This run uses the IHP SG13G2 PDK with a modified .lib file. The gates' delay, capacitance and power values were changed, so the results differ from those of the original IHP SG13G2. The other PDK files (.lef, .gds, wire RC) are unchanged.

`config.mk`:
```
export PLATFORM = ihp-sg13g2
export DESIGN_NAME = updown_counter_arbiter
export DESIGN_NICKNAME = d
export VERILOG_FILES = /design/src/rtl/updown_arb_pkg.sv /design/src/rtl/updown_counter_arbiter_rr_picker.sv /design/src/rtl/updown_counter_arbiter.sv
export SDC_FILE = /design/constraint.sdc
export NUM_CORES = 1
export LEC_CHECK = 0
export BUFFER_PORTS_ARGS = -buffer_cell sg13g2_buf_2
export CAP_MARGIN = 20
export CORE_AREA = 18 18 81 84
export CTS_CLUSTER_SIZE = 6
export DETAILED_ROUTE_END_ITERATION = 10
export DIE_AREA = 0 0 99 102
export LIB_FILES = /design/modified/sg13g2_stdcell_typ_1p20V_25C.lib
export PLACE_DENSITY = 0.65
export SYNTH_ARGS = -nofsm -noshare
export SYNTH_HDL_FRONTEND = slang
export SYNTH_SLANG_ARGS = --single-unit
```
`constraint.sdc`:
```
create_clock -name clk -period 1.3 [get_ports clk]
set_clock_uncertainty 0.15 [all_clocks]
set_input_delay 0.065 -clock clk [delete_from_list [all_inputs] [get_ports clk]]
set_output_delay 0.065 -clock clk [all_outputs]
set_load 0.1 [all_outputs]
```
`src/rtl/updown_arb_pkg.sv`:
```
// Shared types and constants for the up/down counter arbiter.
package updown_arb_pkg;

    typedef enum logic {
        IDLE    = 1'b0,
        RELEASE = 1'b1
    } arb_state_t;

    localparam logic DIR_UP   = 1'b1;
    localparam logic DIR_DOWN = 1'b0;

endpackage

```
`src/rtl/updown_counter_arbiter_rr_picker.sv`:
```
// Combinational round-robin picker: first set req bit at or above ptr, wrapping.
module rr_picker
    import updown_arb_pkg::*;
#(
    parameter int NUM_REQ = 4,
    parameter int IDX_W   = (NUM_REQ > 1) ? $clog2(NUM_REQ) : 1
) (
    input  logic [NUM_REQ-1:0] req,
    input  logic [IDX_W-1:0]   ptr,
    output logic [NUM_REQ-1:0] winner_onehot,
    output logic [IDX_W-1:0]   winner_idx
);

    // Scan offsets from farthest to nearest so the nearest set bit wins last.
    always_comb begin
        winner_onehot = '0;
        winner_idx    = '0;
        for (int off = NUM_REQ - 1; off >= 0; off--) begin
            if (req[(int'(ptr) + off) % NUM_REQ]) begin
                winner_onehot = '0;
                winner_onehot[(int'(ptr) + off) % NUM_REQ] = 1'b1;
                winner_idx = IDX_W'((int'(ptr) + off) % NUM_REQ);
            end
        end
    end

endmodule

```
`src/rtl/updown_counter_arbiter.sv`:
```
// Round-robin arbiter serialising single +/-1 steps onto a shared counter.
// Build option: COUNT_SATURATE_EN clamps at the boundaries instead of wrapping.
module updown_counter_arbiter
    import updown_arb_pkg::*;
#(
    parameter int WIDTH   = 4,
    parameter int NUM_REQ = 4
) (
    input  logic               clk,
    input  logic               reset,
    input  logic [NUM_REQ-1:0] req,
    input  logic [NUM_REQ-1:0] dir,
    output logic [NUM_REQ-1:0] grant,
    output logic [WIDTH-1:0]   counter,
    output logic               overflow
);

    localparam int IDX_W = (NUM_REQ > 1) ? $clog2(NUM_REQ) : 1;
    localparam logic [WIDTH-1:0] CNT_MAX = {WIDTH{1'b1}};

    arb_state_t         state_q, state_d;
    logic [IDX_W-1:0]   ptr_q, ptr_d;
    logic [IDX_W-1:0]   win_q, win_d;
    logic [NUM_REQ-1:0] grant_d;
    logic [WIDTH-1:0]   counter_d;
    logic               overflow_d;
    logic [NUM_REQ-1:0] pick_onehot;
    logic [IDX_W-1:0]   pick_idx;

    rr_picker #(
        .NUM_REQ (NUM_REQ),
        .IDX_W   (IDX_W)
    ) u_picker (
        .req           (req),
        .ptr           (ptr_q),
        .winner_onehot (pick_onehot),
        .winner_idx    (pick_idx)
    );

    // Next-state: grant and step on arbitration, wait for the winner to drop req.
    always_comb begin
        state_d    = state_q;
        ptr_d      = ptr_q;
        win_d      = win_q;
        grant_d    = grant;
        counter_d  = counter;
        overflow_d = 1'b0;
        case (state_q)
            IDLE: begin
                if (|req) begin
                    grant_d = pick_onehot;
                    win_d   = pick_idx;
                    state_d = RELEASE;
                    if (dir[pick_idx] == DIR_UP) begin
                        if (counter == CNT_MAX) begin
                            overflow_d = 1'b1;
`ifdef COUNT_SATURATE_EN
                            counter_d  = CNT_MAX;
`else
                            counter_d  = '0;
`endif
                        end else begin
                            counter_d = counter + 1'b1;
                        end
                    end else begin
                        if (counter == '0) begin
                            overflow_d = 1'b1;
`ifdef COUNT_SATURATE_EN
                            counter_d  = '0;
`else
                            counter_d  = CNT_MAX;
`endif
                        end else begin
                            counter_d = counter - 1'b1;
                        end
                    end
                end
            end
            RELEASE: begin
                if (!req[win_q]) begin
                    grant_d = '0;
                    ptr_d   = (win_q == IDX_W'(NUM_REQ - 1)) ? '0 : win_q + 1'b1;
                    state_d = IDLE;
                end
            end
            default: begin
                grant_d = '0;
                state_d = IDLE;
            end
        endcase
    end

    // State and output registers with synchronous active-low reset.
    always_ff @(posedge clk) begin
        if (!reset) begin
            state_q  <= IDLE;
            ptr_q    <= '0;
            win_q    <= '0;
            grant    <= '0;
            counter  <= '0;
            overflow <= 1'b0;
        end else begin
            state_q  <= state_d;
            ptr_q    <= ptr_d;
            win_q    <= win_d;
            grant    <= grant_d;
            counter  <= counter_d;
            overflow <= overflow_d;
        end
    end

endmodule

```
`ihp-sg13g2_excerpts/config.mk`:
```
# Excerpt of ihp-sg13g2/config.mk
# A value set with ?= is a default, which the design's own settings replace.
export DONT_USE_CELLS += \
sg13g2_lgcp_1 \
sg13g2_sighold \
sg13g2_slgcp_1 \
sg13g2_dfrbp_2
export IO_PLACER_V ?= Metal2
export IO_PLACER_H ?= Metal3
export MIN_ROUTING_LAYER    ?= Metal2
export MAX_ROUTING_LAYER    ?= Metal5
```
`ihp-sg13g2_excerpts/tech.lef`:
```
# Excerpt of ihp-sg13g2/lef/sg13g2_tech.lef
LAYER Metal2
  TYPE ROUTING ;
  DIRECTION VERTICAL ;
  PITCH 0.48 ;
  WIDTH 0.20 ;
END Metal2
LAYER Metal3
  TYPE ROUTING ;
  DIRECTION HORIZONTAL ;
  PITCH 0.42 ;
  WIDTH 0.20 ;
END Metal3
LAYER Metal4
  TYPE ROUTING ;
  DIRECTION VERTICAL ;
  PITCH 0.48 ;
  WIDTH 0.20 ;
END Metal4
LAYER Metal5
  TYPE ROUTING ;
  DIRECTION HORIZONTAL ;
  PITCH 0.42 ;
  WIDTH 0.20 ;
END Metal5
# Excerpt of ihp-sg13g2/lef/sg13g2_stdcell.lef
SITE CoreSite
  CLASS CORE ;
  SIZE 0.48 BY 3.78 ;
END CoreSite
```
`ihp-sg13g2_excerpts/setRC.tcl`:
```
# Excerpt of ihp-sg13g2/setRC.tcl
# Resistance in kohm and capacitance in pF, per um of wire. Final timing uses extracted values instead.
set_layer_rc -layer Metal2 -resistance 2.53519E-03 -capacitance 1.69121E-04
set_layer_rc -layer Metal3 -resistance 1.54329E-03 -capacitance 1.82832E-04
set_layer_rc -layer Metal4 -resistance 6.31424E-04 -capacitance 1.66454E-04
set_layer_rc -layer Metal5 -resistance 6.84051E-04 -capacitance 8.57431E-05
set_wire_rc -signal -resistance 2.07259E-03 -capacitance 1.73072E-04
set_wire_rc -clock -resistance 2.48603E-03 -capacitance 1.44812E-04
```
`ihp-sg13g2_excerpts/modified/cells.lib`:
```
/* modified .lib: these are not the original PDK's values */
/* Excerpt of the modified library that the flow read. Cells: for some kinds of gate, the type with
   the most instances after synthesis of the first run. Some cells of the worst setup path after
   synthesis of the first run are included. Some of that path's arcs have their delay table, with
   only the index points near the path's slews and loads. Where several tables fit an arc's edges,
   the slowest sets its delay; tables that set no delay on this path are left out. Further tables
   are examples, with their first few index points only. Other cells, attributes and tables are
   omitted. */
/* /design/modified/sg13g2_stdcell_typ_1p20V_25C.lib (modified) */
library (sg13g2_stdcell_typ_1p20V_25C) {
  delay_model : table_lookup;
  capacitive_load_unit (1,pf);
  leakage_power_unit : "1pW";
  time_unit : "1ns";
  voltage_unit : "1V";
  nom_voltage : 1.2;
  power_lut_template (POWER_7x7ds1) {
    variable_1 : input_transition_time;
    variable_2 : total_output_net_capacitance;
  }
  lu_table_template (TIMING_DELAY_7x7ds1) {
    variable_1 : input_net_transition;
    variable_2 : total_output_net_capacitance;
  }
  power_lut_template (passive_POWER_7x1ds1) {
    variable_1 : input_transition_time;
  }
  cell (sg13g2_a21oi_1) {
    area : 9.072;
    cell_leakage_power : 65.2519;
    pin (Y) {
      direction : "output";
      function : "!((A1*A2)+B1)";
      max_capacitance : 0.3;
      internal_power () {
        related_pin : "B1";
        rise_power (POWER_7x7ds1) {
          index_1 ("0.0186, 0.0966, 0.174");
          index_2 ("0.001, 0.0234, 0.039");
          values ( \
            "0.00324103, 0.00388768, 0.00382803", \
            "0.00315512, 0.00352801, 0.00359743", \
            "0.00337768, 0.00341738, 0.00350338" \
          );
        }
      }
    }
    pin (A1) {
      direction : "input";
      capacitance : 0.0044606;
      rise_capacitance : 0.00441916;
      fall_capacitance : 0.00450204;
    }
    pin (A2) {
      direction : "input";
      capacitance : 0.00451325;
      rise_capacitance : 0.00458181;
      fall_capacitance : 0.00444468;
    }
    pin (B1) {
      direction : "input";
      capacitance : 0.00425987;
      rise_capacitance : 0.00436422;
      fall_capacitance : 0.00415553;
    }
  }
  cell (sg13g2_a221oi_1) {
    area : 14.5152;
    pin (Y) {
      direction : "output";
      function : "!((A1*A2)+(B1*B2)+C1)";
      max_capacitance : 0.3;
      timing () {
        related_pin : "A2";
        timing_sense : negative_unate;
        timing_type : combinational;
        when : "(A1 * B1 * !B2 * !C1)";
        cell_rise (TIMING_DELAY_7x7ds1) {
          index_1 ("0.0186, 0.0966, 0.174");
          index_2 ("0.001, 0.0234, 0.039");
          values ( \
            "0.113876, 0.305548, 0.437289", \
            "0.142932, 0.335811, 0.46775", \
            "0.162672, 0.358293, 0.490443" \
          );
        }
      }
    }
    pin (A1) {
      direction : "input";
      capacitance : 0.00439049;
      rise_capacitance : 0.00435305;
      fall_capacitance : 0.00442794;
    }
    pin (A2) {
      direction : "input";
      capacitance : 0.00444366;
      rise_capacitance : 0.00451512;
      fall_capacitance : 0.0043722;
    }
    pin (B1) {
      direction : "input";
      capacitance : 0.0043283;
      rise_capacitance : 0.00431599;
      fall_capacitance : 0.00434062;
    }
    pin (B2) {
      direction : "input";
      capacitance : 0.00447047;
      rise_capacitance : 0.00456617;
      fall_capacitance : 0.00437479;
    }
    pin (C1) {
      direction : "input";
      capacitance : 0.00422673;
      rise_capacitance : 0.00434139;
      fall_capacitance : 0.00411208;
    }
  }
  cell (sg13g2_and2_1) {
    area : 9.072;
    cell_leakage_power : 99.0792;
    pin (X) {
      direction : "output";
      function : "(A*B)";
      max_capacitance : 0.3;
      timing () {
        related_pin : "A";
        timing_sense : positive_unate;
        timing_type : combinational;
        cell_rise (TIMING_DELAY_7x7ds1) {
          index_1 ("0.0186, 0.0966");
          index_2 ("0.001, 0.0234");
          values ( \
            "0.0643086, 0.13103", \
            "0.0955326, 0.163198" \
          );
        }
      }
    }
    pin (A) {
      direction : "input";
      capacitance : 0.00315277;
      rise_capacitance : 0.00315502;
      fall_capacitance : 0.00315052;
    }
    pin (B) {
      direction : "input";
      capacitance : 0.00314479;
      rise_capacitance : 0.00321098;
      fall_capacitance : 0.0030786;
    }
  }
  cell (sg13g2_buf_1) {
    area : 7.2576;
    cell_leakage_power : 89.3568;
    pin (X) {
      direction : "output";
      function : "A";
      max_capacitance : 0.3;
      timing () {
        related_pin : "A";
        timing_sense : positive_unate;
        timing_type : combinational;
        cell_rise (TIMING_DELAY_7x7ds1) {
          index_1 ("0.0186, 0.0966, 0.174");
          index_2 ("0.001, 0.0234");
          values ( \
            "0.0357846, 0.0830268", \
            "0.0597415, 0.107444", \
            "0.0747274, 0.122961" \
          );
        }
      }
    }
    pin (A) {
      direction : "input";
      capacitance : 0.00310084;
      rise_capacitance : 0.00314104;
      fall_capacitance : 0.00306065;
    }
  }
  cell (sg13g2_dfrbpq_1) {
    area : 48.9888;
    cell_leakage_power : 275.679;
    pin (Q) {
      direction : "output";
      function : "IQ";
      max_capacitance : 0.3;
      timing () {
        related_pin : "CLK";
        timing_sense : non_unate;
        timing_type : rising_edge;
        cell_rise (TIMING_DELAY_7x7ds1) {
          index_1 ("0.0186, 0.0966");
          index_2 ("0.039, 0.0648, 0.108");
          values ( \
            "0.254277, 0.323272, 0.438033", \
            "0.291009, 0.35966, 0.474496" \
          );
        }
      }
    }
    pin (CLK) {
      direction : "input";
      capacitance : 0.00318513;
      rise_capacitance : 0.00341475;
      fall_capacitance : 0.00291724;
      internal_power () {
        rise_power (passive_POWER_7x1ds1) {
          index_1 ("0.0186, 0.0966");
          values ( \
            "0.00961072, 0.00927463" \
          );
        }
      }
    }
    pin (D) {
      direction : "input";
      capacitance : 0.00163256;
      rise_capacitance : 0.00162096;
      fall_capacitance : 0.00164418;
    }
    pin (RESET_B) {
      direction : "input";
      capacitance : 0.00584966;
      rise_capacitance : 0.00586108;
      fall_capacitance : 0.00584014;
    }
    ff (IQ,IQN) {
      clear : "RESET_B'";
      clocked_on : "CLK";
      next_state : "D";
    }
  }
  cell (sg13g2_inv_1) {
    area : 5.4432;
    cell_leakage_power : 47.8824;
    pin (Y) {
      direction : "output";
      function : "!(A)";
      max_capacitance : 0.3;
      timing () {
        related_pin : "A";
        timing_sense : negative_unate;
        timing_type : combinational;
        cell_rise (TIMING_DELAY_7x7ds1) {
          index_1 ("0.0186, 0.0966, 0.174");
          index_2 ("0.001, 0.0234");
          values ( \
            "0.0127501, 0.0526361", \
            "0.0246967, 0.078975", \
            "0.0306648, 0.0998386" \
          );
        }
      }
    }
    pin (A) {
      direction : "input";
      capacitance : 0.00338359;
      rise_capacitance : 0.00344466;
      fall_capacitance : 0.00332254;
    }
  }
  cell (sg13g2_mux2_1) {
    area : 18.144;
    cell_leakage_power : 179.827;
    pin (X) {
      direction : "output";
      function : "(!S*A0)+(S*A1)";
      max_capacitance : 0.3;
      timing () {
        related_pin : "S";
        timing_sense : negative_unate;
        timing_type : combinational;
        when : "(A0 * !A1)";
        cell_fall (TIMING_DELAY_7x7ds1) {
          index_1 ("0.0186, 0.0966, 0.174");
          index_2 ("0.001, 0.0234");
          values ( \
            "0.112272, 0.165794", \
            "0.139314, 0.192778", \
            "0.156545, 0.209914" \
          );
        }
      }
      internal_power () {
        related_pin : "S";
        rise_power (POWER_7x7ds1) {
          index_1 ("0.0186, 0.0966");
          index_2 ("0.001, 0.0234");
          values ( \
            "0.012889, 0.0134295", \
            "0.0127593, 0.0132724" \
          );
        }
      }
    }
    pin (A0) {
      direction : "input";
      capacitance : 0.00278055;
      rise_capacitance : 0.00282301;
      fall_capacitance : 0.00273808;
    }
    pin (A1) {
      direction : "input";
      capacitance : 0.00288461;
      rise_capacitance : 0.0029269;
      fall_capacitance : 0.00284232;
    }
    pin (S) {
      direction : "input";
      capacitance : 0.00505031;
      rise_capacitance : 0.00509659;
      fall_capacitance : 0.00500403;
    }
  }
  cell (sg13g2_nand2_1) {
    area : 7.2576;
    cell_leakage_power : 53.6221;
    pin (Y) {
      direction : "output";
      function : "!(A*B)";
      max_capacitance : 0.3;
    }
    pin (A) {
      direction : "input";
      capacitance : 0.0034054;
      rise_capacitance : 0.00345462;
      fall_capacitance : 0.00335618;
    }
    pin (B) {
      direction : "input";
      capacitance : 0.00351418;
      rise_capacitance : 0.00365332;
      fall_capacitance : 0.00337504;
    }
  }
  cell (sg13g2_nand2b_2) {
    area : 14.5152;
    pin (Y) {
      direction : "output";
      function : "!(!A_N*B)";
      max_capacitance : 0.6;
      timing () {
        related_pin : "A_N";
        timing_sense : positive_unate;
        timing_type : combinational;
        cell_rise (TIMING_DELAY_7x7ds1) {
          index_1 ("0.0186, 0.0966, 0.174");
          index_2 ("0.001, 0.0468");
          values ( \
            "0.0583943, 0.117158", \
            "0.09229, 0.151594", \
            "0.11519, 0.175468" \
          );
        }
      }
    }
    pin (A_N) {
      direction : "input";
      capacitance : 0.00259562;
      rise_capacitance : 0.00263387;
      fall_capacitance : 0.00255739;
    }
    pin (B) {
      direction : "input";
      capacitance : 0.00662648;
      rise_capacitance : 0.00673589;
      fall_capacitance : 0.00651707;
    }
  }
  cell (sg13g2_nor2_1) {
    area : 7.2576;
    cell_leakage_power : 59.7049;
    pin (Y) {
      direction : "output";
      function : "!(A+B)";
      max_capacitance : 0.3;
      timing () {
        related_pin : "A";
        timing_sense : negative_unate;
        timing_type : combinational;
        cell_rise (TIMING_DELAY_7x7ds1) {
          index_1 ("0.0186, 0.0966, 0.174");
          index_2 ("0.001, 0.0234, 0.039");
          values ( \
            "0.0331388, 0.136604, 0.20753", \
            "0.0518324, 0.161192, 0.232356", \
            "0.0619897, 0.182645, 0.254717" \
          );
        }
      }
    }
    pin (A) {
      direction : "input";
      capacitance : 0.00364882;
      rise_capacitance : 0.00361462;
      fall_capacitance : 0.00368302;
    }
    pin (B) {
      direction : "input";
      capacitance : 0.00350287;
      rise_capacitance : 0.00359132;
      fall_capacitance : 0.00341441;
    }
  }
  cell (sg13g2_o21ai_1) {
    area : 9.072;
    cell_leakage_power : 83.5824;
    pin (Y) {
      direction : "output";
      function : "!((A1+A2)*B1)";
      max_capacitance : 0.3;
      timing () {
        related_pin : "B1";
        timing_sense : negative_unate;
        timing_type : combinational;
        when : "(!A1 * A2)";
        cell_fall (TIMING_DELAY_7x7ds1) {
          index_1 ("0.0186, 0.0966, 0.174");
          index_2 ("0.001, 0.0234");
          values ( \
            "0.0228994, 0.0940658", \
            "0.038489, 0.123679", \
            "0.0467674, 0.148994" \
          );
        }
      }
    }
    pin (A1) {
      direction : "input";
      capacitance : 0.00515847;
      rise_capacitance : 0.0053002;
      fall_capacitance : 0.00501675;
    }
    pin (A2) {
      direction : "input";
      capacitance : 0.00511112;
      rise_capacitance : 0.00539714;
      fall_capacitance : 0.0048251;
    }
    pin (B1) {
      direction : "input";
      capacitance : 0.00491073;
      rise_capacitance : 0.00504842;
      fall_capacitance : 0.00477305;
    }
  }
  cell (sg13g2_or2_1) {
    area : 9.072;
    cell_leakage_power : 75.8307;
    pin (X) {
      direction : "output";
      function : "(A+B)";
      max_capacitance : 0.3;
      timing () {
        related_pin : "A";
        timing_sense : positive_unate;
        timing_type : combinational;
        cell_rise (TIMING_DELAY_7x7ds1) {
          index_1 ("0.0186, 0.0966, 0.174");
          index_2 ("0.001, 0.0234");
          values ( \
            "0.035511, 0.0770748", \
            "0.0589242, 0.100818", \
            "0.0740231, 0.116464" \
          );
        }
      }
    }
    pin (A) {
      direction : "input";
      capacitance : 0.00283906;
      rise_capacitance : 0.00282819;
      fall_capacitance : 0.00284992;
    }
    pin (B) {
      direction : "input";
      capacitance : 0.00264169;
      rise_capacitance : 0.0027013;
      fall_capacitance : 0.00258206;
    }
  }
  cell (sg13g2_tiehi) {
    area : 7.2576;
    cell_leakage_power : 40.0656;
    pin (L_HI) {
      direction : "output";
      function : "1";
    }
  }
  cell (sg13g2_xnor2_1) {
    area : 14.5152;
    cell_leakage_power : 153.866;
    pin (Y) {
      direction : "output";
      function : "!(A^B)";
      max_capacitance : 0.3;
      timing () {
        related_pin : "A";
        timing_sense : non_unate;
        timing_type : combinational;
        cell_rise (TIMING_DELAY_7x7ds1) {
          index_1 ("0.0186, 0.0966, 0.174");
          index_2 ("0.001, 0.0234, 0.039");
          values ( \
            "0.0576599, 0.1976, 0.292928", \
            "0.0868541, 0.231698, 0.327412", \
            "0.10499, 0.261149, 0.35769" \
          );
        }
      }
    }
    pin (A) {
      direction : "input";
      capacitance : 0.00618397;
      rise_capacitance : 0.00622048;
      fall_capacitance : 0.00614746;
    }
    pin (B) {
      direction : "input";
      capacitance : 0.00559714;
      rise_capacitance : 0.00562057;
      fall_capacitance : 0.00557371;
    }
  }
}
```
Results with the modified .lib:
* Word level (Yosys, flattened, before mapping)
Index checks and enable logic that the tools add are counted.
** Storage, ports and cells
- Register bits after elaboration :: 14
- Input bits :: 10
- Output and inout port bits :: 9
** Cells by class
- Add/subtract/negate cells :: 6
- $lt $le $gt $ge :: 10
- Equality and inequality tests :: 4
- Multiplexer cells :: 44
- Bitwise logic cells :: 7
- Reductions and logical operators :: 13
** Operator list (count)
- $mux W4 :: 9
- $mux W1 :: 18
- $bmux W1 S2 :: 6
- $lt A3 B4 Y1 const B :: 3
- $mux W2 :: 5
- $ge A3 B1 Y1 const B :: 3
- $lt A2 B3 Y1 const B :: 3
- $demux W1 S2 :: 4
- $pmux W4 S2 :: 1
- $reduce_and A2 Y1 :: 3
- $reduce_or A2 Y1 :: 3
- $add A2 B1 Y2 const B :: 2
- $add A2 B2 Y2 const B :: 2
- $add A4 B1 Y4 const B :: 1
- $eq A4 B4 Y1 const B :: 1
- $logic_and A1 B1 Y1 :: 4
- $logic_not A4 Y1 :: 1
- $ne A2 B2 Y1 const B :: 2
- $not A1 Y1 :: 4
- $reduce_or A4 Y1 :: 1
- $sub A4 B1 Y4 const B :: 1
- $and A1 B1 Y1 const A :: 3
- $reduce_or A3 Y1 :: 1
- $eq A2 B2 Y1 const B :: 1
- 2 further kinds :: 2

* Longest topological paths before layout
Gate-level depths: netlist of the first run.
- Word-level depth :: 13
- Mapped depth :: 7

* Cells and area by module
Synthesis of the first run repeated with hierarchy kept, for this count alone.
** Unflattened totals
- Cell total of the unflattened synthesis :: 104
- Area, all modules :: 1647.5 um2
** Modules (own cells, without submodules)
- updown_counter_arbiter :: times used 1, cells an instance 73, area each 1328.1 um2, sequential area each 685.8 um2
- rr_picker :: times used 1, cells an instance 31, area each 319.3 um2, sequential area each 0.0 um2

* Worst setup path before layout of the first run
No wires, ideal clock.
- Path kind :: reg-to-reg
- Start :: register ptr_q[1]
- End :: register counter[3]
- Setup time :: 115 ps
- Arrival :: 1153 ps
- Data required time :: 1035 ps
- Slack :: -118 ps
- Stages on the path, launching flop included :: 7
- Buffers on the path :: 0
- Clock period less this slack :: 1418 ps
- Cell sequence :: dfrbpq_1 > nand2b_2 > o21ai_1 > a221oi_1 > mux4_1 > mux2_1 > mux2_1
** On the way
- Cells in the longest elaborated chain, start to end :: 11
- Elaborated cells between the ends (all ways) :: 21
- Classes of those cells :: 3 x add/sub; 18 x mux
** RTL lines
- from (decl) :: line updown_counter_arbiter.sv:22 : logic [IDX_W-1:0] ptr_q, ptr_d;
- from (signal assigned) :: line updown_counter_arbiter.sv:104 : ptr_q <= ptr_d;
- $add A2 B2 Y2 :: line updown_counter_arbiter_rr_picker.sv:19, updown_counter_arbiter_rr_picker.sv:22
- $bmux W1 S2 :: line updown_counter_arbiter_rr_picker.sv:19 : if (req[(int'(ptr) + off) % NUM_REQ]) begin
- $mux W1 (not written as such) (2 in series) :: line updown_counter_arbiter_rr_picker.sv:19
- $mux W2 (3 in series) :: line updown_counter_arbiter_rr_picker.sv:19
- $mux W2 (*) :: line updown_counter_arbiter_rr_picker.sv:19
- $bmux W1 S2 (*) :: line updown_counter_arbiter.sv:54 : if (dir[pick_idx] == DIR_UP) begin
- $mux W1 (not written as such) (*) :: line updown_counter_arbiter.sv:54
- $mux W4 (*) :: line updown_counter_arbiter.sv:54
- to (signal assigned) :: line updown_counter_arbiter.sv:107 : counter <= counter_d;
- to (decl) :: line updown_counter_arbiter.sv:14 : output logic [WIDTH-1:0] counter,
Mark *: on every way between the ends. The rest lies on a longest branch, timed or not. The select of a mux whose other input is x is not followed.
A chain may end at the register's enable or synchronous reset.

* Final worst setup path of the first run
- Start :: register ptr_q[1]
- End :: register counter[1]
Same word-level chain as after synthesis.

* Cells and area after synthesis of the first run, for the excerpt's cell types
** Cells by type
- dfrbpq_1 :: count 14, area 685.8 um2
- a21oi_1 :: count 13, area 117.9 um2
- nor2_1 :: count 11, area 79.8 um2
- nand2_1 :: count 8, area 58.1 um2
- mux2_1 :: count 6, area 108.9 um2
- o21ai_1 :: count 6, area 54.4 um2
- and2_1 :: count 4, area 36.3 um2
- or2_1 :: count 3, area 27.2 um2
- inv_1 :: count 3, area 16.3 um2
- a221oi_1 :: count 2, area 29.0 um2
- xnor2_1 :: count 2, area 29.0 um2
- buf_1 :: count 2, area 14.5 um2
- nand2b_2 :: count 1, area 14.5 um2
- tiehi :: count 1, area 7.3 um2
- types not in the excerpt (14) :: count 27, area 342.9 um2
- total :: count 103, area 1622.1 um2

* Cell delays on the worst setup path before layout of the first run
No wires, ideal clock.
** Start of the path
- Path kind :: reg-to-reg
- Clock arrival at the launching flip-flop :: 0.0000 ns
** Arcs
- dfrbpq_1 :: arc CLK -> Q, edge in and out rise -> rise, input slew 0.0000 ns, load 0.0401 pF, arc delay 0.2485 ns
- nand2b_2 :: arc A_N -> Y, edge in and out rise -> rise, input slew 0.1633 ns, load 0.0096 pF, arc delay 0.1234 ns
- o21ai_1 :: arc B1 -> Y, edge in and out rise -> fall, input slew 0.0366 ns, load 0.0044 pF, arc delay 0.0377 ns
- a221oi_1 :: arc A2 -> Y, edge in and out fall -> rise, input slew 0.0361 ns, load 0.0133 pF, arc delay 0.2257 ns
- mux4_1 :: arc S0 -> X, edge in and out rise -> fall, input slew 0.2237 ns, load 0.0200 pF, arc delay 0.2754 ns
- mux2_1 :: arc S -> X, edge in and out fall -> rise, input slew 0.0750 ns, load 0.0051 pF, arc delay 0.1234 ns
- mux2_1 :: arc S -> X, edge in and out rise -> fall, input slew 0.0330 ns, load 0.0016 pF, arc delay 0.1188 ns
** End of the path
- Arrival :: 1.1528 ns
- Data required time :: 1.0348 ns
- Slack :: -0.1180 ns

Results with the modified .lib:
==> flow_summary.json, run 1 <==
{
  "finalHoldViolations": 0,
  "worstHoldPathType": "in -> reg",
  "post_dp_cell_area_mm2": 0.00194,
  "design.final.nets": 167,
  "detail-route-antenna-nets": 0,
  "clk-insertion-delay-late_ns": 0.13,
  "maxCapViolCount": 0,
  "number_of_well_tap_cells_placed": 0,
  "synthDominantCellAreaShare_pct": 42.3,
  "design.core.area_mm2": 0.00401,
  "metal3_usage_pct": 6.76,
  "worst_slew_pin_slew_ns": 0.174,
  "io_buffers": 18,
  "layout_overhead_on_the_synthesized_area_pct": 29.9,
  "yosys.area.top_type": "sg13g2_dfrbpq_1",
  "grt_overflow": 0,
  "die_area_mm2": 0.0101,
  "ctsHtreeMaxLevel": 1,
  "slew_viol_final": 0,
  "first_pass_iters": 4,
  "fraction_of_the_yosys_area_taken_by_sequential_cells_pct": 42.3,
  "critPathLaunchType": "flop",
  "first_global_vias": 831,
  "path_class": "reg -> reg",
  "drv_fanout": 0,
  "crit_path_dat_ns": 1.22,
  "post_synth.cell_area_avg_um2": 15.7,
  "grt_start_max_net_pins": 9,
  "ir_drop_mv": 3.83,
  "outcome": "finished with violations",
  "synth_commonest_cells": "14 x sg13g2_dfrbpq_1, 13 x sg13g2_a21oi_1, 11 x sg13g2_nor2_1",
  "antenna_found_initial": 0,
  "period_minus_slack_ns": 1.34,
  "layout.cell_area.non_filler_mm2": 0.00211,
  "syn-instance-count": 103,
  "fmax_mhz": 747,
  "number_of_sinks_driven_by_the_clock_tree": 14,
  "yosys.cell_types.count": 28,
  "floorplan.initialDensity_pct": 40.5,
  "drt-initial-drc-count": 87,
  "yosys_warnings": 1,
  "setup_violations": 4,
  "place.gp.congestion": 0.511,
  "dieWidth_um": 99,
  "routed_via_density": 5.46,
  "ys_seq_elements": 14,
  "static-leakage-power_nw": 86.2,
  "worstPathRequired_ns": 1.19,
  "yosys-top-cells-area": "sg13g2_dfrbpq_1 42%, sg13g2_a21oi_1 7.3%, sg13g2_mux2_1 6.7%",
  "n_antenna_cell": 0,
  "grt_setup_unrepaired": "yes",
  "failed_checks": "setup timing",
  "path_clk_slew_ns": 0.07,
  "crit_fanout": 5,
  "synthMostInstantiatedCell": "sg13g2_dfrbpq_1",
  "stage_delay_of_the_slowest_cell_on_the_critical_path_ns": 0.24,
  "cp_slowest_cell": "sg13g2_mux4_1",
  "chipHeight_um": 102,
  "cell_at_the_root_of_the_clock_tree": "sg13g2_buf_2",
  "worstPathCellList": "nand2b_2 -> o21ai_1 -> a221oi_1 -> buf_2 -> mux4_1 -> mux2_1 -> mux2_1",
  "fin_crit_sh_pct": 103,
  "grt_pass1_wl_mm": 5.00,
  "top_level_ports": 19,
  "placementRows": 17,
  "netlist_area_mm2": 0.00162,
  "groute.layer.metal2.usage_pct": 11.7,
  "grtUsagemetal4_pct": 0.282,
  "worst_path_most_repeated_cell": "sg13g2_mux2_1",
  "drc_violations": 0,
  "cts_inserted_buffers": 3,
  "synth_flop_type": "sg13g2_dfrbpq_1",
  "hpwlAfterDp_mm": 2.34,
  "routed-via-count": 852,
  "wl_mm": 3.14,
  "max_slew_margin_pct": 93.1,
  "gr-usage-all-layers_pct": 4.55,
  "worstSetupEndpointType": "flop",
  "crit_path_setup_slack_layout_ns": -0.0381,
  "whs_ns": 0.0946,
  "grt.busiest_layer": "Metal2",
  "pwr_density_cell_mw_per_mm2": 547,
  "avgRoutedWirePerCell_um": 20.1,
  "cts_tree": "built",
  "drive_above_1_share_pct": 17.9,
  "clockBufferDepth": 2
}
==> state kept, by name (all words and copies together) (netlist names) <==
register	count
counter	4
grant	4
ptr_q	2
win_q	2
overflow	1
state_q	1
==> per-layer routing <==
layer	wire length, um	share of wire [%]	vias to the layer above
Metal5	0	0	-
Metal3	1340	42	23
Metal2	1680	53	357
Metal4	130	4.1	0
Metal1	-	-	472
==> what timing repair did <==
action                                  4_1_cts  5_1_grt
resized for setup                             2        1
gates cloned                                  0        0
hold buffers                                  5        0
endpoints found under the setup margin        3        4
hold endpoints to repair                      8        0
setup buffers                                 5        0
==> power by group <==
| part | switching, mW | internal, mW |
|---|---|---|
| clock network | 0.104 | 0.0691 |
| logic | 0.229 | 0.169 |
| registers | 0.0296 | 0.552 |
==> stage by stage <==
stage | instances | setup TNS [ns] | util [%] | total power, mW | setup WS (ns)
after global placement | 142 | 0 | 48.4 | 0.962 | 0.00872
after CTS | 156 | -0.0622 | 52.4 | 1.16 | -0.0229
final | 156 | -0.133 | 52.5 | 1.15 | -0.0381
after detailed placement | 142 | -0.0572 | 48.4 | 0.967 | -0.0223
after global routing | 156 | -0.313 | 52.5 | 1.20 | -0.0850
after floorplan | 116 | -0.136 | - | 0.876 | -0.0453
==> path summary, 6_finish.rpt <==
check                 from         end  slack, ns  cells after the start
hold / removal      req[0]    grant[1]       0.09                      5
setup / recovery  ptr_q[1]  counter[1]      -0.04                      7
setup reg to reg  ptr_q[1]  counter[1]      -0.04                      7
hold reg to reg   grant[3]    grant[3]       0.15                      2
==> cell usage in the layout, fill, tap and decap left out, types with 3 or more instances in the layout <==
cell,instances
sg13g2_buf_1,15
sg13g2_nand3_1,6
sg13g2_and2_1,4
sg13g2_dfrbpq_1,13
sg13g2_inv_1,3
sg13g2_tiehi,14
sg13g2_nor2_1,11
sg13g2_buf_2,22
sg13g2_dlygate4sd3_1,5
sg13g2_or2_1,3
sg13g2_o21ai_1,6
sg13g2_nor2b_1,4
sg13g2_mux2_1,6
sg13g2_nand2_1,8
sg13g2_a21oi_1,12
==> logic make-up after synthesis <==
kind of cell | share of synthesized area [%]
simple gates | 27.3
compound gates | 13.2
flops | 42.3
mux | 12.6
buf+inv | 2.35
xor+xnor | 1.79
other cells | 0.447
==> layout make-up <==
cell class / count / area, um2
clock buffer: 4 / 34.5
fill: 242 / 1900
inverter: 4 / 23.6
multi-input combinational: 82 / 904
sequential: 14 / 688
tie: 14 / 102
timing repair buffer: 38 / 356
==> critical path, delay by kind of cell (launching register included) <==
kind / cells / cell delay, ns
multiplexers: 3 / 0.49
flip-flops: 1 / 0.22
AO/OA/AOI/OAI: 2 / 0.19
AND/OR/NAND/NOR: 1 / 0.09
buffers and inverters: 1 / 0.09
Note: power is estimated with default switching activity, not from simulation.
==> inputs of run 2 (changes only) <==
--- a/config.mk
+++ b/config.mk
@@ -5,14 +5,15 @@
 export SDC_FILE = /design/constraint.sdc
 export NUM_CORES = 1
 export LEC_CHECK = 0
-export BUFFER_PORTS_ARGS = -buffer_cell sg13g2_buf_2
 export CAP_MARGIN = 20
 export CORE_AREA = 18 18 81 84
+export CTS_BUF_LIST = sg13g2_buf_2
 export CTS_CLUSTER_SIZE = 6
 export DETAILED_ROUTE_END_ITERATION = 10
 export DIE_AREA = 0 0 99 102
+export DONT_BUFFER_PORTS = 1
 export LIB_FILES = /design/modified/sg13g2_stdcell_typ_1p20V_25C.lib
-export PLACE_DENSITY = 0.65
+export SETUP_SLACK_MARGIN = 0.5
 export SYNTH_ARGS = -nofsm -noshare
 export SYNTH_HDL_FRONTEND = slang
 export SYNTH_SLANG_ARGS = --single-unit
Results with the modified .lib:
==> run 2 against run 1 <==
  * The run now ends clean
  * First-iteration DRC count down 36%
  * Global-route usage about the same
  * Via count is 0.23% lower
  * Sequential power increased by 3%
  * Core utilization increased by 1.5 points
  * Design area is 2.8% higher
  * Die area did not move
  * Register-to-register slack improved by 0.04 ns
  * Critical path type unchanged
  * Critical endpoint is now counter[2]
  * Largest power group unchanged
  * Highest routed layer unchanged
==> flow_summary.json, run 2 (synthesis gave the netlist of run 1 again) <==
{
  "hpwlAfterDp_mm": 2.24,
  "max_slew_margin_pct": 91.9,
  "dieWidth_um": 99,
  "wl_mm": 3.18,
  "intPower_mw": 0.816,
  "layout_overhead_on_the_synthesized_area_pct": 33.6,
  "power.net_switching_mw": 0.361,
  "drv_fanout": 0,
  "top_layer_used": "Metal4",
  "place_ws_ns": 0.0146,
  "metal3_wirelength_mm": 1.46,
  "slew_viol_final": 0,
  "mostFrequentLayoutCells": "14 x sg13g2_tiehi, 12 x sg13g2_buf_2, 10 x sg13g2_a21oi_1",
  "place.gp.congestion": 0.509,
  "worstPathCellList": "nand2b_2 -> o21ai_1 -> a221oi_1 -> buf_2 -> mux4_1 -> mux2_1 -> mux2_1",
  "drc_violations": 0,
  "ctsHtreeMaxLevel": 1,
  "chipHeight_um": 102,
  "drt-initial-drc-count": 56,
  "placedCellCount": 132,
  "detail_route.wirelength.metal2_mm": 1.61,
  "number_of_sinks_driven_by_the_clock_tree": 14,
  "timing.critical_path.buf_inv": 1,
  "grt_setup_unrepaired": "yes",
  "pwr_density_cell_mw_per_mm2": 543,
  "crit_path_dat_ns": 1.18,
  "routed-via-count": 850,
  "ff2ff_setup_slack_ns": 0.001,
  "path_clk_slew_ns": 0.07,
  "routed_via_density": 5.74,
  "detail-route-antenna-nets": 0,
  "cts_tree": "built",
  "stage_delay_of_the_slowest_cell_on_the_critical_path_ns": 0.23,
  "crit_path_setup_slack_layout_ns": 0.00104,
  "worst_slew_pin_slew_ns": 0.204,
  "maxCapViolCount": 0,
  "crit_fanout": 4,
  "path_class": "reg -> reg",
  "whs_ns": 0.0105,
  "ir_drop_mv": 3.13,
  "layout_commonest_cell": "sg13g2_tiehi",
  "antenna_found_initial": 0,
  "critical-path-top-delay-family": "multiplexers",
  "grt_pass1_wl_mm": 5.13,
  "reg_top3": "counter (4), grant (4)",
  "outcome": "finished clean",
  "power.share.sequential_pct": 50.8,
  "clockBufferDepth": 2,
  "drive_above_1_share_pct": 26.4,
  "die_area_mm2": 0.0101,
  "first_global_vias": 889,
  "worstPathRequired_ns": 1.18,
  "cell_at_the_root_of_the_clock_tree": "sg13g2_buf_2",
  "net_sw_share_pct": 30.7,
  "fin_cells": 148,
  "grt_overflow": 0,
  "grt_start_max_net_pins": 9,
  "gr-usage-all-layers_pct": 4.54,
  "fmax_mhz": 770,
  "first_pass_iters": 4,
  "worstSetupEndpointType": "flop",
  "avgRoutedWirePerCell_um": 21.5,
  "n_antenna_cell": 0,
  "design.final.nets": 159,
  "design.core.area_mm2": 0.00401,
  "worstHoldPathType": "in -> reg",
  "p_comb_share_pct": 35.5,
  "placementRows": 17,
  "static-leakage-power_nw": 86.8,
  "io_buffers": 0,
  "clk-insertion-delay-late_ns": 0.13,
  "floorplan.initialDensity_pct": 40.5,
  "finalHoldViolations": 0,
  "worst_path_most_repeated_cell": "sg13g2_mux2_1",
  "number_of_well_tap_cells_placed": 0,
  "cp_slowest_cell": "sg13g2_mux4_1",
  "fin_crit_sh_pct": 99.9,
  "metal4_length_um": 111,
  "clock_power_share_pct": 13.7,
  "setup_violations": 0,
  "top_level_ports": 19,
  "critPathLaunchType": "flop",
  "cts_inserted_buffers": 3,
  "period_minus_slack_ns": 1.30
}
==> run 2: changes by cell type in the layout (fill, tap and decap cells not counted), sizes merged <==
cell and delta:
buf -10, dlygate4sd3 +1, inv +1
==> run 2: path summary, 6_finish.rpt <==
check / from / to / cells after the start
setup reg to reg: ptr_q[1] / counter[2] / 7
setup / recovery: ptr_q[1] / counter[2] / 7
hold / removal: req[3] / grant[0] / 5
hold reg to reg: grant[2] / grant[2] / 2
==> run 2: what timing repair did <==
| item | CTS | global route |
|---|---|---|
| pin swaps | 3 | 4 |
| setup endpoints to repair | 22 | 15 |
| gates resized for setup | 20 | 15 |
| gates cloned | 0 | 0 |
| setup buffers | 4 | 2 |
| endpoints found under the hold margin | 11 | 1 |
| hold buffers | 5 | 1 |
==> run 2: worst min-delay path, cell delays in order <==
cell and delay (ns):
sg13g2_o21ai_1 0.03, sg13g2_nand2_1 0.04, sg13g2_o21ai_1 0.04, sg13g2_nand3_1 0.04
sg13g2_a21oi_1 0.05
==> run 2: final cells by class <==
cell class / count / area, um2
flip-flops and latches: 14 / 699
fillers: 232 / 1840
inverters: 4 / 23.6
multi-input cells: 82 / 942
repair buffers: 30 / 368
tie cells: 14 / 102
clock inverters: 1 / 5.44
clock buffers: 3 / 27.2
==> run 2: through the flow <==
stage / area [um2] / util (%) / power [mW] / TNS (ns)
after floorplan: 1740 / - / 0.881 / -0.136
after global placement: 1850 / 46.2 / 0.937 / 0
after detailed placement: 1850 / 46.2 / 0.941 / 0
after CTS: 2040 / 51.0 / 1.14 / 0
after global routing: 2170 / 54.0 / 1.22 / -0.131
final: 2170 / 54.0 / 1.18 / 0
==> run 2: layer usage <==
metal | up-vias | global-route usage, %
Metal1 | 457 | -
Metal2 | 375 | 10.9
Metal3 | 18 | 7.58
Metal4 | 0 | 0
Metal5 | - | 0
==> run 2: power groups by stage <==
stage	logic, mW	registers [mW]	clock network [mW]
final	0.419	0.598	0.161
after global routing	0.440	0.602	0.183
after CTS	0.380	0.594	0.169
after detailed placement	0.338	0.603	0
after global placement	0.335	0.603	0
after floorplan	0.176	0.705	0
==> inputs of run 3 (changes only) <==
==> constraint.sdc (replaced) <==
create_clock -name clk -period 1.1 [get_ports clk]
set_clock_uncertainty 0.15 [all_clocks]
set_input_delay 0.055 -clock clk [delete_from_list [all_inputs] [get_ports clk]]
set_output_delay 0.055 -clock clk [all_outputs]
set_load 0.1 [all_outputs]
Results with the modified .lib:
==> run 3 against run 2 <==
  * Fmax decreased by 0.73%
  * Worst setup slack got worse by 0.21 ns
  * Critical endpoint is now counter[1]
  * The flow now finishes with violations (hold timing, setup timing)
  * Non-clock buffer count increased by 13
==> flow_summary.json, run 3 (synthesis gave the netlist of run 1 again) <==
{
  "maxCapViolCount": 0,
  "worstHoldPathType": "in -> reg",
  "path_clk_slew_ns": 0.07,
  "grt_setup_unrepaired": "yes",
  "finalSetupTns_ns": -0.819,
  "fin_cells": 161,
  "drv_fanout": 0,
  "crit_path_dat_ns": 1.19,
  "path_class": "reg -> reg",
  "worstSetupEndpointType": "flop",
  "hpwlAfterDp_mm": 2.36,
  "max_slew_margin_pct": 91.8,
  "worstPathCellList": "nand2b_2 -> o21ai_1 -> a221oi_1 -> buf_2 -> mux4_1 -> mux2_1 -> mux2_1",
  "detail-route-antenna-nets": 0,
  "layout.filler_cells": 212,
  "grt_start_max_net_pins": 9,
  "worst-path-stages": 7,
  "timing.hold.worst.start": "reset",
  "floorplan.initialDensity_pct": 40.5,
  "static-leakage-power_nw": 83.3,
  "critical-path-top-delay-family": "multiplexers",
  "cts_inserted_buffers": 3,
  "design.final.nets": 172,
  "detail_route.wirelength.metal2_mm": 1.70,
  "cts_tree": "built",
  "placedCellCount": 142,
  "clk-insertion-delay-late_ns": 0.14,
  "grt_pass1_wl_mm": 5.08,
  "pwr_density_cell_mw_per_mm2": 650,
  "drc_violations": 0,
  "chipHeight_um": 102,
  "mostFrequentLayoutCells": "19 x sg13g2_buf_1, 14 x sg13g2_buf_2, 14 x sg13g2_tiehi",
  "period_minus_slack_ns": 1.31,
  "cell_at_the_root_of_the_clock_tree": "sg13g2_buf_2",
  "reg_top3": "counter (4), grant (4)",
  "metal3_wirelength_mm": 1.39,
  "cp_slowest_cell": "sg13g2_mux4_1",
  "routed-via-count": 892,
  "wl_mm": 3.25,
  "first_global_vias": 858,
  "slew_viol_final": 0,
  "n_antenna_cell": 0,
  "layout_commonest_cell": "sg13g2_buf_1",
  "design.core.area_mm2": 0.00401,
  "layout_overhead_on_the_synthesized_area_pct": 48.5,
  "gr-usage-all-layers_pct": 4.63,
  "hold-path-endpoint": "state_q",
  "whs_path_depth": 1,
  "avgRoutedWirePerCell_um": 20.2,
  "crit_path_setup_slack_layout_ns": -0.209,
  "io_buffers": 0,
  "reg2regPathDepth": 7,
  "number_of_well_tap_cells_placed": 0,
  "ff2ff_setup_slack_ns": -0.21,
  "die_area_mm2": 0.0101,
  "worst_path_most_repeated_cell": "sg13g2_mux2_1",
  "r2r_start": "ptr_q[1]",
  "placementRows": 17,
  "grt_overflow": 0,
  "fin_total_pwr_mw": 1.57,
  "failed_checks": "hold timing, setup timing",
  "fmax_mhz": 764,
  "routed_via_density": 5.54,
  "clockBufferDepth": 2,
  "place.gp.congestion": 0.509,
  "number_of_sinks_driven_by_the_clock_tree": 14,
  "place_ws_ns": -0.198,
  "outcome": "finished with violations",
  "worst_slew_pin_slew_ns": 0.205,
  "dieWidth_um": 99,
  "worstPathRequired_ns": 0.98,
  "whs_ns": -0.153,
  "critPathLaunchType": "flop",
  "setup_violations": 4,
  "ctsHtreeMaxLevel": 1,
  "metal4_length_um": 164,
  "first_pass_iters": 4,
  "finalHoldViolations": 10,
  "worstReg2RegEnd": "counter[1]",
  "timing.critical_path.buf_inv": 1,
  "stage_delay_of_the_slowest_cell_on_the_critical_path_ns": 0.23,
  "crit_fanout": 4,
  "ir_drop_mv": 3.58,
  "top_level_ports": 19,
  "fin_crit_sh_pct": 119,
  "drive_above_1_share_pct": 32.9,
  "antenna_found_initial": 0,
  "drt-initial-drc-count": 53
}
[run 3: cell types whose count changed in the layout (fill, tap and decap cells not counted), sizes merged]
cell / before / now
dlygate4sd3: 6 / 1
buf: 27 / 45
[run 3: worst reg2reg max path: stages, from the launching register on]
cell,delay (ns)
sg13g2_dfrbpq_2,0.21
sg13g2_nand2b_2,0.08
sg13g2_o21ai_1,0.04
sg13g2_a221oi_1,0.14
sg13g2_buf_2,0.09
sg13g2_mux4_1,0.23
sg13g2_mux2_1,0.13
sg13g2_mux2_1,0.12
[run 3: cell type report]
| cell class | instances | area, um2 | share of cell area, % |
|---|---|---|---|
| Inverter | 4 | 23.6 | 0.979 |
| Timing Repair Buffer | 43 | 602 | 25.0 |
| Clock inverter | 1 | 5.44 | 0.226 |
| Clock buffer | 3 | 27.2 | 1.13 |
| Multi-Input combinational cell | 82 | 940 | 39.0 |
| Tie cell | 14 | 102 | 4.22 |
| Sequential cell | 14 | 709 | 29.4 |
[run 3: how the worst max path moves through the flow]
stage / startpoint / endpoint / slack [ns]
after floorplan: ptr_q[1] / counter[3] / -0.25
after global placement: ptr_q[1] / counter[2] / -0.16
after detailed placement: ptr_q[1] / counter[1] / -0.20
after CTS: ptr_q[1] / counter[1] / -0.22
after global routing: ptr_q[1] / counter[1] / -0.25
final: ptr_q[1] / counter[1] / -0.21
[run 3: where the power goes]
group	switching [mW]	internal, mW
logic	0.282	0.369
clock network	0.123	0.0716
registers	0.0565	0.663
total	0.462	1.10
[run 3: repair_timing]
| action | CTS | global route |
|---|---|---|
| endpoints found under the setup margin | 23 | 23 |
| endpoints found under the hold margin | 10 | 10 |
| setup buffers | 13 | 1 |
| pin swaps | 13 | 3 |
| gates resized for setup | 49 | 5 |
[run 3: through the flow]
| step | area [um2] | utilization [%] |
|---|---|---|
| after detailed placement | 1940 | 48.5 |
| after CTS | 2340 | 58.3 |
| final | 2410 | 60.1 |
| after floorplan | 1750 | - |
| after global routing | 2410 | 60.1 |
| after global placement | 1940 | 48.5 |
[run 3: per-layer routing]
metal / track usage (%) / share of wire (%)
Metal5: 0 / 0
Metal3: 6.69 / 43
Metal2: 12.4 / 52
Metal4: 0 / 5.0
